File: config.mk
export PLATFORM = asap7
export DESIGN_NAME = serial_frame_rx
export DESIGN_NICKNAME = d
export VERILOG_FILES = /design/src/rtl/serial_frame_pkg.sv /design/src/rtl/serial_bit_timer.sv /design/src/rtl/serial_frame_rx.sv
export SDC_FILE = /design/constraint.sdc
export NUM_CORES = 1
export LEC_CHECK = 0
export ABC_AREA = 1
export BUFFER_PORTS_ARGS = -buffer_cell BUFx2_ASAP7_75t_R
export CAP_MARGIN = 10
export CELL_PAD_IN_SITES_DETAIL_PLACEMENT = 1
export CELL_PAD_IN_SITES_GLOBAL_PLACEMENT = 2
export CORE_MARGIN = 2
export CORE_UTILIZATION = 42
export CORNER = WC
export CTS_BUF_LIST = BUFx16f_ASAP7_75t_R
export DETAILED_ROUTE_END_ITERATION = 16
export PLACE_DENSITY_LB_ADDON = 0.1
export SYNTH_ARGS = -nofsm -noshare
export SYNTH_HDL_FRONTEND = slang
export SYNTH_SLANG_ARGS = --single-unit
File: constraint.sdc
# times in ps, capacitances in fF
create_clock -name clock_i -period 1195 [get_ports clock_i]
set_input_delay 179.25 -clock clock_i [delete_from_list [all_inputs] [get_ports clock_i]]
set_output_delay 179.25 -clock clock_i [all_outputs]
set_load 1 [all_outputs]
File: src/rtl/serial_frame_pkg.sv
// Shared definitions for the serial frame link (serializer and receiver).
//   - frame_state_t and the ST_* encodings used by the receiver FSM
//   - line-level constants: START_BIT, STOP_BIT, IDLE_LEVEL
//   - even_parity(): XOR-reduce of up to PARITY_MAX_W bits
package serial_frame_pkg;

  typedef logic [2:0] frame_state_t;

  localparam frame_state_t ST_IDLE     = 3'd0;
  localparam frame_state_t ST_START    = 3'd1;
  localparam frame_state_t ST_DATA     = 3'd2;
  localparam frame_state_t ST_PARITY   = 3'd3;
  localparam frame_state_t ST_STOP     = 3'd4;
  localparam frame_state_t ST_WAIT_LOW = 3'd5;

  localparam logic START_BIT  = 1'b1;
  localparam logic STOP_BIT   = 1'b0;
  localparam logic IDLE_LEVEL = 1'b0;

  // Words narrower than this are zero-extended by the caller, which
  // leaves the parity unchanged.
  localparam int PARITY_MAX_W = 64;

  // Returns the even-parity bit: 1 when the word holds an odd number of ones.
  function automatic logic even_parity(input logic [PARITY_MAX_W-1:0] bits_i);
    return ^bits_i;
  endfunction

endpackage

File: src/rtl/serial_bit_timer.sv
// Bit-period timer for the serial receiver.
// Ports:
//   clock_i    system clock
//   reset_i    synchronous active-high reset, clears the count
//   restart_i  clears the count (held while the line is idle)
//   load_i     loads HALF so the first strobe lands mid start bit
//   sample_o   one-cycle strobe every CLKS_PER_BIT cycles
module serial_bit_timer #(
  parameter int CLKS_PER_BIT = 4
) (
  input  logic clock_i,
  input  logic reset_i,
  input  logic restart_i,
  input  logic load_i,
  output logic sample_o
);

  localparam int            TW     = $clog2(CLKS_PER_BIT);
  localparam logic [TW-1:0] HALF_V = TW'(CLKS_PER_BIT / 2);
  localparam logic [TW-1:0] LAST_V = TW'(CLKS_PER_BIT - 1);

  logic [TW-1:0] cnt_q, cnt_d;

  // Loading HALF (rather than 0) at start detect makes the strobe fire
  // HALF cycles later, i.e. in the middle of the start bit; from then on
  // every strobe falls mid-bit.
  assign sample_o = (cnt_q == LAST_V);

  always_comb begin
    cnt_d = cnt_q + TW'(1);
    if (sample_o) cnt_d = '0;
    if (restart_i) cnt_d = '0;
    if (load_i) cnt_d = HALF_V;
  end

  always_ff @(posedge clock_i) begin
    if (reset_i) cnt_q <= '0;
    else         cnt_q <= cnt_d;
  end

endmodule

File: src/rtl/serial_frame_rx.sv
// Serial frame receiver: start bit (1), DATA_W data bits MSB first, even
// parity bit, stop bit (0). Each frame is delivered as a parallel word
// with a one-cycle valid strobe; errored frames are still delivered.
// Ports:
//   clock_i       system clock
//   reset_i       synchronous active-high reset
//   in_i          serial line (idles low)
//   data_o        last received word, held until the next valid
//   valid_o       one-cycle pulse when data_o and the flags update
//   parity_err_o  parity mismatch of the last frame
//   frame_err_o   stop bit of the last frame sampled high
//   busy_o        high from start detection through the stop-bit sample
module serial_frame_rx
  import serial_frame_pkg::*;
#(
  parameter int DATA_W       = 32,
  parameter int CLKS_PER_BIT = 4
) (
  input  logic              clock_i,
  input  logic              reset_i,
  input  logic              in_i,
  output logic [DATA_W-1:0] data_o,
  output logic              valid_o,
  output logic              parity_err_o,
  output logic              frame_err_o,
  output logic              busy_o
);

  localparam int            CW       = $clog2(DATA_W + 1);
  localparam logic [CW-1:0] LAST_BIT = CW'(DATA_W - 1);

  frame_state_t      state_q, state_d;
  logic [DATA_W-1:0] shift_q, shift_d;
  logic [CW-1:0]     bit_cnt_q, bit_cnt_d;
  logic              par_bit_q, par_bit_d;
  logic [DATA_W-1:0] data_q, data_d;
  logic              valid_q, valid_d;
  logic              perr_q, perr_d;
  logic              ferr_q, ferr_d;

  logic sample;
  logic timer_restart;
  logic timer_load;

  serial_bit_timer #(
    .CLKS_PER_BIT(CLKS_PER_BIT)
  ) u_timer (
    .clock_i  (clock_i),
    .reset_i  (reset_i),
    .restart_i(timer_restart),
    .load_i   (timer_load),
    .sample_o (sample)
  );

  // Frame FSM. Outputs are registered at the stop-bit sample so they change
  // together with the valid pulse; the FSM returns to IDLE at that same edge
  // so a back-to-back start bit is caught with no dead time.
  always_comb begin
    state_d       = state_q;
    shift_d       = shift_q;
    bit_cnt_d     = bit_cnt_q;
    par_bit_d     = par_bit_q;
    data_d        = data_q;
    perr_d        = perr_q;
    ferr_d        = ferr_q;
    valid_d       = 1'b0;
    timer_restart = 1'b0;
    timer_load    = 1'b0;

    case (state_q)
      ST_IDLE: begin
        if (in_i == START_BIT) begin
          state_d    = ST_START;
          timer_load = 1'b1;
        end else begin
          timer_restart = 1'b1;
        end
      end
      ST_START: begin
        if (sample) begin
          // A start bit that has vanished by mid-bit is a glitch.
          if (in_i == START_BIT) begin
            state_d   = ST_DATA;
            bit_cnt_d = '0;
          end else begin
            state_d = ST_IDLE;
          end
        end
      end
      ST_DATA: begin
        if (sample) begin
          shift_d   = DATA_W'({shift_q, in_i});
          bit_cnt_d = bit_cnt_q + CW'(1);
          if (bit_cnt_q == LAST_BIT) state_d = ST_PARITY;
        end
      end
      ST_PARITY: begin
        if (sample) begin
          par_bit_d = in_i;
          state_d   = ST_STOP;
        end
      end
      ST_STOP: begin
        if (sample) begin
          data_d  = shift_q;
          perr_d  = even_parity(PARITY_MAX_W'(shift_q)) ^ par_bit_q;
          ferr_d  = (in_i != STOP_BIT);
          valid_d = 1'b1;
          // A stuck-high stop bit must drop before a new start is accepted.
          state_d = (in_i != STOP_BIT) ? ST_WAIT_LOW : ST_IDLE;
        end
      end
      ST_WAIT_LOW: begin
        timer_restart = 1'b1;
        if (in_i == IDLE_LEVEL) state_d = ST_IDLE;
      end
      default: begin
        state_d = ST_IDLE;
      end
    endcase
  end

  always_ff @(posedge clock_i) begin
    if (reset_i) begin
      state_q   <= ST_IDLE;
      shift_q   <= '0;
      bit_cnt_q <= '0;
      par_bit_q <= 1'b0;
      data_q    <= '0;
      valid_q   <= 1'b0;
      perr_q    <= 1'b0;
      ferr_q    <= 1'b0;
    end else begin
      state_q   <= state_d;
      shift_q   <= shift_d;
      bit_cnt_q <= bit_cnt_d;
      par_bit_q <= par_bit_d;
      data_q    <= data_d;
      valid_q   <= valid_d;
      perr_q    <= perr_d;
      ferr_q    <= ferr_d;
    end
  end

  assign data_o       = data_q;
  assign valid_o      = valid_q;
  assign parity_err_o = perr_q;
  assign frame_err_o  = ferr_q;
  assign busy_o       = (state_q == ST_START) || (state_q == ST_DATA) ||
                        (state_q == ST_PARITY) || (state_q == ST_STOP);

endmodule

==> run metrics, run 1 <==
register bit total from synthesis 79; Synth Instances 403; routability cong. 0.510; Syn. warnings 1; status complete, no violations; crit-path max FO 37; port bufs 38; clock root cell BUFx16f; power per cell area 2850 nW/um^2; net count after synthesis 406; Pre-antenna DRT Iters 3; largest net degree at the start of global routing 39; Area Growth Syn to Fin 12.5%; initial DRC count 41; die height 15.3 um; worst hold path type reg2reg; Core Rows 41; Seq/Total Area, Yosys 43.2%; area of the core 124 um^2; Total Power 171 uW; GRT Total Usage 4.94%; wl on M2 395 um; Fin Hold WS 77.6 ps; initial core utilization 43.1%; Tmin final 568 ps; M3 Wirelength 414 um; M4 wire len 44 um; crit path cell chain NAND2x1 -> NOR2x1 -> AND2x2 -> INVx2 -> NOR2x1 -> OA211x2; non-filler cells, final 516; fin nets 434; # setup viols final 0; Slew Limit Fails 0; most frequent CP cell NOR2x1; first-pass GRT wire length 1490 um; post-placement cell area 56.9 um^2; Post-Syn Area 53.3 um^2; period utilisation layout 47.5%; Leak Pwr 863 nW; Slew @ Worst Pin 252 ps; CTS Hold Bufs 0; CTS Sinks 79; Avg WL per Cell 1.72 um; clock skew 4.84 ps; vias per std cell 6.18; TritonCTS Buffers 9; CP Capture Type flip-flop; Die W 15.3 um; RSZ-0062 raised after global routing false; synth unique cells 28; IO Pins 39; Post-CTS Setup Inserts 0; post-route design area 60.0 um^2; syn_area_per_cell 0.132 um^2; Worst path max stage delay 156 ps; Filler cells 819; DRC errors left 0; CTS tree built; startpoint type of the worst setup path flip-flop; worst-path cell with the longest stage delay INVx2; max-cap violations 0; crit path kind reg2reg; die area 233 um^2; Relative slew margins 21.2%; antenna viol nets, final 0; htree depth 3; ANT cells 0; CP Data Arrival Time 624 ps; Worst EP required 1251 ps; Sum Neg Setup Slack 0 ps; Clock Tree Buf Depth 2; Hold Fails Final Rpt 0; post-DP HPWL 602 um; clock-pin slew on the worst setup and hold paths 15 ps; vias in the first global route 3127; worst skew pair latency 66 ps; worst vdd ir 1.70 mV; placed insts 502; fmax 1760 MHz; Vias 3187; grt ovf 0; cts repair resizes 0; Routed WL 885 um; share of cells above drive strength 1 38.0%
logic make-up after synthesis:
| logic type | count (synthesis) | share of synthesized area [%] |
|---|---|---|
| simple gates | 38 | 6.72 |
| buf+inv | 92 | 9.16 |
| xor+xnor | 31 | 9.37 |
| flops | 79 | 43.2 |
| compound gates | 163 | 31.6 |
final cells by class:
type / count / area (um^2) / area share, %
clock inverter: 5 / 0.262 / 0.437
timing repair buffer: 40 / 2.92 / 4.86
clock buffer: 9 / 2.89 / 4.81
sequential: 79 / 23.0 / 38.4
multi-input combinational: 232 / 25.4 / 42.4
tap: 82 / 2.39 / 3.98
inverter: 69 / 3.11 / 5.17
layer usage:
layer  part of all wire [%]  GRT usage, %
M5                      3.5          2.07
M4                      5.0          1.55
M3                       47          9.41
M2                       45          11.2
M6                        0             0
M7                        0             0
path summary, 6_finish.rpt:
path | from | endpoint | slack [ps] | cells after the start
worst max-delay path | state_q[2] | bit_cnt_q[1] | 627 | 6
worst min-delay path | data_o[30] | data_o[30] | 78 | 1
worst max register to register | state_q[2] | bit_cnt_q[1] | 627 | 6
worst min register to register | data_o[30] | data_o[30] | 78 | 1
cells in the final DEF, fill, tap and decap left out, drive strengths merged:
| cell | count |
|---|---|
| NAND3 | 1 |
| OA22 | 1 |
| AOI21 | 44 |
| BUF | 49 |
| XOR2 | 26 |
| AO22 | 1 |
| NOR2 | 13 |
| OAI21 | 1 |
| OA21 | 65 |
| AO21 | 46 |
| NAND2 | 16 |
| DFFHQN | 79 |
| OA211 | 4 |
| XNOR2 | 5 |
| OR3 | 1 |
| AND2 | 4 |
| AND3 | 2 |
| AND4 | 1 |
| INV | 74 |
| AOI211 | 1 |
critical path: cells and delay by family (launching register included):
kind	cells	cell delay (ps)
DFF	1	106
and+or+nand+nor	4	229
AOI/OAI and AO/OA	1	57
buffers and inverters	1	156
synthesized netlist by cell type (all sizes together):
master,number,area [um^2]
DFFHQN,79,23.0
INV,69,3.09
OA21,65,6.63
AO21,46,4.04
AOI21,44,5.13
XOR2,26,4.18
BUF,23,1.79
NAND2,16,1.46
NOR2,13,1.25
XNOR2,5,0.816
AND2,4,0.350
OA211,4,0.467
AND3,2,0.175
AND4,1,0.102
AO22,1,0.131
AOI211,1,0.175
NAND3,1,0.160
OA22,1,0.146
OAI21,1,0.117
OR3,1,0.0875
power by group:
part           switching [mW]  leakage (nW)  total [mW]  internal [mW]
sequential            0.00359           199      0.0724         0.0686
clock                  0.0239          66.5      0.0649         0.0410
combinational          0.0174           597      0.0340         0.0160
state kept, by name, summed over array words and instances, names as in the netlist:
signal	cells
bit_cnt_q	6
data_o	32
frame_err_o	1
par_bit_q	1
parity_err_o	1
shift_q	32
state_q	3
u_timer.cnt_q	2
valid_o	1
per-stage QoR:
| step | setup WS [ps] | utilization [%] |
|---|---|---|
| after floorplan | 792 | - |
| after global placement | 633 | 46.0 |
| after detailed placement | 625 | 46.0 |
| after CTS | 618 | 48.5 |
| after global routing | 590 | 48.5 |
| final | 627 | 48.5 |
Note: power is estimated with default switching activity, not from simulation.
==> run 2: changes to the inputs <==
Settings changed: CORE_UTILIZATION 42 to 36.
Clock period 1195 ps to 510 ps, I/O delays scaled along.
==> run metrics, run 2 (synthesis results as in run 1) <==
WHS Endpoint frame_err_o; Worst Hold Launch in_i; Vias 3189 (+0.063%); largest net degree at the start of global routing 42 (+7.7%); crit path kind reg2reg; port bufs 38 (unchanged); Die W 16.2 um (+5.9%); fmax 2210 MHz (+26%); CTS tree built; Total Power 402 uW (+130%); Worst EP required 554 ps (-697 ps); hold path cells 2 (+1); initial DRC count 101 (+150%); FF-to-FF setup slack 58 ps (-569 ps); Clock Tree Buf Depth 2 (unchanged); Pre-antenna DRT Iters 3 (unchanged); grt ovf 0 (unchanged); share of cells above drive strength 1 38.8% (+0.79 points); CTS Hold Bufs 0 (unchanged); most common cell after layout, fill and taps aside DFFHQNx1; R2R cell count 6 (unchanged); Relative slew margins 30.0% (+8.8 points); worst vdd ir 1.65 mV (-3.3%); initial core utilization 37.1% (-6.0 points); first-pass GRT wire length 1550 um (+4.2%); register area 23.0 um^2 (unchanged); most frequent cells in the layout DFFHQNx1 (79), OA21x2 (65), INVx1 (64); Routed WL 930 um (+5.1%); Post-CTS Setup Inserts 0 (unchanged); # setup viols final 0 (unchanged); RSZ-0062 raised after global routing false; worst hold path type in2reg; Sum Neg Setup Slack 0 ps (unchanged); Area Growth Syn to Fin 13.6%; DRC errors left 0 (unchanged); Tmin final 452 ps (-116 ps); area of the core 144 um^2 (+16%); antenna viol nets, final 0 (unchanged); cts repair resizes 0 (unchanged); clock root cell BUFx16f; CTS Sinks 79 (unchanged); power per cell area 6640 nW/um^2 (+130%); worst skew pair latency 66 ps (about the same); Filler cells 889 (+8.5%); max-cap violations 0 (unchanged); GRT Total Usage 4.57% (-0.37 points); vias per std cell 6.06 (-1.8%); fin nets 439 (+1.2%); CP Capture Type flip-flop; status complete, no violations; Slew Limit Fails 0 (unchanged); Hold Fails Final Rpt 0 (unchanged); area of the multi-input gates 25.4 um^2 (unchanged); vias in the first global route 3214 (+2.8%); ANT cells 0 (unchanged); post-route design area 60.6 um^2 (+1.0%); reg-to-reg endpoint data_o[5]; post-DP HPWL 663 um (+10%); TritonCTS Buffers 9 (unchanged); Slew @ Worst Pin 224 ps (-28.0 ps); setup ws final 57.8 ps (-569 ps); period utilisation layout 88.7% (+41 points); worst r2r src state_q[1]; IO Pins 39 (unchanged); routability cong. 0.510 (about the same); worst slack at placement 60.1 ps (-565 ps); die height 16.2 um (+5.9%); Core Rows 44 (+7.3%); CP Data Arrival Time 496 ps (-128 ps); post-placement cell area 57.5 um^2 (+1.1%); clock skew 4.99 ps (+0.150 ps); Leak Pwr 876 nW (+1.5%); Avg WL per Cell 1.77 um (+3.1%); crit-path max FO 34 (-8.1%); htree depth 3 (unchanged); clock-pin slew on the worst setup and hold paths 15 ps (about the same); startpoint type of the worst setup path flip-flop; die area 262 um^2 (+12%)
-- run 2: cell types whose count changed in the layout (fill, tap and decap cells not counted), sizes merged --
cell  before  now
BUF       49   54
INV       74   73
-- run 2: worst max path at each step --
stage / start / to / slack [ps] / depth (start not counted)
after floorplan: state_q[1] / data_o[10] / 120 / 6
after global placement: state_q[1] / data_o[13] / 70 / 6
after detailed placement: state_q[1] / data_o[8] / 60 / 6
after CTS: state_q[1] / data_o[11] / 64 / 6
after global routing: state_q[1] / data_o[7] / 41 / 6
final: state_q[1] / data_o[5] / 58 / 6
-- run 2: layout make-up --
class | count | share of cell area, %
multi-input cells | 232 | 41.9
flip-flops and latches | 79 | 38.0
repair buffers | 45 | 5.58
inverters | 69 | 5.12
clock buffers | 9 | 4.76
well taps | 88 | 4.23
clock inverters | 4 | 0.361
-- run 2: stage by stage --
| step | util, % | cells | hold WS (ps) |
|---|---|---|---|
| global route | 42.2 | 526 | 67.8 |
| CTS | 42.2 | 526 | 66.9 |
| global placement | 40.0 | 513 | 77.9 |
| finish | 42.2 | 526 | 66.9 |
| floorplan | - | 403 | 75.5 |
| detailed placement | 40.0 | 513 | 78.5 |
-- run 2: layer usage --
layer | wire length, um | vias to the layer above | GRT usage (%)
M5 | 33 | 0 | 1.95
M7 | 0 | - | 0
M2 | 409 | 1719 | 9.97
M1 | - | 1356 | -
M4 | 45 | 35 | 1.61
M3 | 441 | 79 | 8.80
M6 | 0 | 0 | 0
-- run 2: power by group --
group          leakage (nW)  switching [mW]  total, mW  internal [mW]
clock network          66.1          0.0565      0.152         0.0958
registers               199         0.00867      0.170          0.161
logic                   611          0.0420     0.0805         0.0378
-- run 2: worst max-delay path: stages (launching register included) --
cell and delay [ps]:
DFFHQNx1 109, AND2x2 45, NAND2x1 28, NOR2x1 30, BUFx2 101, OA21x2 67, OA21x2 32
==> run 3: changes to the inputs <==
Settings changed: ABC_AREA 1 to unset, CORE_UTILIZATION 36 to 35.
==> run metrics, run 3 <==
status complete, no violations; register bit total from synthesis 79 (unchanged); TritonCTS Buffers 9 (unchanged); CTS Sinks 79 (unchanged); Slew Limit Fails 0 (unchanged); fmax 2360 MHz (+6.8%); GRT Total Usage 4.49% (-0.088 points); Total Power 322 uW (-20%); register area 23.0 um^2 (unchanged); antenna viol nets, final 0 (unchanged); htree depth 3 (unchanged); Worst Path Buf+Inv 2 (+1); Relative slew margins 36.6% (+6.6 points); CTS tree built; Filler cells 935 (+5.2%); Post-CTS Setup Inserts 0 (unchanged); FF-to-FF setup slack 89 ps (+32 ps); Core Util, Final 37.8% (-4.4 points); fraction of registers with async set/reset 0% (unchanged); Slew @ Worst Pin 203 ps (-21.3 ps); grt ovf 0 (unchanged); clock skew 4.78 ps (-0.218 ps); Tmin final 423 ps (-28.8 ps); routability cong. 0.517 (+1.4%); share of cells above drive strength 1 42.8% (+4.0 points); Sum Neg Setup Slack 0 ps (unchanged); Hold Fails Final Rpt 0 (unchanged); Avg WL per Cell 1.89 um (+6.8%); R2R cell count 6 (unchanged); post-route design area 61.4 um^2 (+1.2%); largest net degree at the start of global routing 38 (-9.5%); max-cap violations 0 (unchanged); most frequent CP cell BUFx2; startpoint type of the worst setup path flip-flop; vias per std cell 6.17 (+1.8%); clock root cell BUFx16f; CTS Hold Bufs 0 (unchanged); Routed WL 1020 um (+9.2%); # setup viols final 0 (unchanged); Worst EP required 434 ps (-121 ps); Yosys top cell area share 39.6% (-3.6 points); worst slack at placement 93.5 ps (+33.4 ps); power per cell area 5250 nW/um^2 (-21%); die height 16.9 um (+4.5%); Top FF cell, synth DFFHQNx1; Core Rows 47 (+6.8%); crit path cell chain BUFx2 -> AND2x2 -> XNOR2x2 -> BUFx2; most common cell in the netlist BUFx2; vias in the first global route 3273 (+1.8%); syn_area_per_cell 0.123 um^2 (-6.8%); die area 286 um^2 (+9.2%); CP delay by family, top flip-flops; most frequent cells in the layout DFFHQNx1 (79), INVx1 (73), OA211x2 (68); ANT cells 0 (unchanged); worst skew pair latency 66 ps (about the same); Leak Pwr 913 nW (+4.2%); critical path depth in cells 4 (-2); hold path cells 2 (unchanged); CP Capture Type primary output; post-DP HPWL 708 um (+6.7%); area of the core 162 um^2 (+13%); Syn. warnings 1 (unchanged); most common cell after layout, fill and taps aside DFFHQNx1; first-pass GRT wire length 1630 um (+5.0%); Clock Tree Buf Depth 2 (unchanged); worst-path cell with the longest stage delay DFFHQNx1; Seq/Total Area, Yosys 39.6% (-3.6 points); post-placement cell area 57.9 um^2 (+0.61%); DRC errors left 0 (unchanged); net count after synthesis 475 (+17%); clock-pin slew on the worst setup and hold paths 15 ps (about the same); RSZ-0062 raised after global routing false; largest cells by area after synthesis DFFHQNx1 (40%), OA211x2 (14%), BUFx2 (11%); Die W 16.9 um (+4.5%); IO Pins 39 (unchanged); Synth Instances 472 (+17%); port bufs 38 (unchanged); Area Growth Syn to Fin 5.41%; worst hold path type in2reg; Vias 3319 (+4.1%); synth unique cells 26 (-7.1%); area of the multi-input gates 24.9 um^2 (-2.0%); period utilisation layout 83.0% (-5.6 points); crit-path max FO 8 (-76%); initial core utilization 35.8% (-1.3 points); Post-synth top cells BUFx2 (84), DFFHQNx1 (79), INVx1 (74); worst vdd ir 1.51 mV (-8.1%); cts repair resizes 0 (unchanged); Pre-antenna DRT Iters 3 (unchanged); crit path kind reg2out; initial DRC count 57 (-44%); Worst path max stage delay 95 ps (-14 ps); CP Data Arrival Time 347 ps (-149 ps); setup ws final 86.6 ps (+28.8 ps); fin nets 443 (+0.91%); cell taking the most area after synthesis DFFHQNx1; Post-Syn Area 58.2 um^2 (+9.1%)
## run 3: final cells by class
cell class                 instances  area share [%]
multi-input combinational        224            40.6
clock inverter                     5           0.475
timing repair buffer              50            6.20
tap                               94            4.47
inverter                          76            5.49
sequential                        79            37.5
clock buffer                      10            5.23
## run 3: metal layers
metal	vias to the layer above	global-route usage, %	routed length, um
M2	1832	10.4	469
M3	88	8.28	461
M7	-	0	0
M4	32	1.39	51
M5	0	1.92	34
M1	1367	-	-
M6	0	0	0
## run 3: power breakdown
part	total [mW]	internal [mW]	switching (mW)
Clock	0.167	0.107	0.0603
Combinational	0.00787	0.00294	0.00430
Sequential	0.147	0.146	0.000551
Total	0.322	0.256	0.0651
## run 3: cells by family (layout without fill, tap and decap cells)
group	after synthesis	after routing	share of synthesized area [%]
DFF	79	79	39.6
buffers and inverters	169	141	17.6
AOI/OAI and AO/OA	110	110	20.7
and+or+nand+nor	79	79	12.1
xor gates and xnor gates	35	35	10.0
## run 3: through the flow
step	cells	hold slack (ps)
floorplan	472	100
global placement	523	106
detailed placement	523	108
CTS	538	51.2
global route	538	53.9
finish	538	53.0
## run 3: path summary, 6_finish.rpt
| check | startpoint | endpoint |
|---|---|---|
| setup / recovery | state_q[0] | busy_o |
| hold / removal | reset_i | state_q[2] |
| setup reg to reg | state_q[1] | shift_q[5] |
| hold reg to reg | bit_cnt_q[5] | bit_cnt_q[5] |
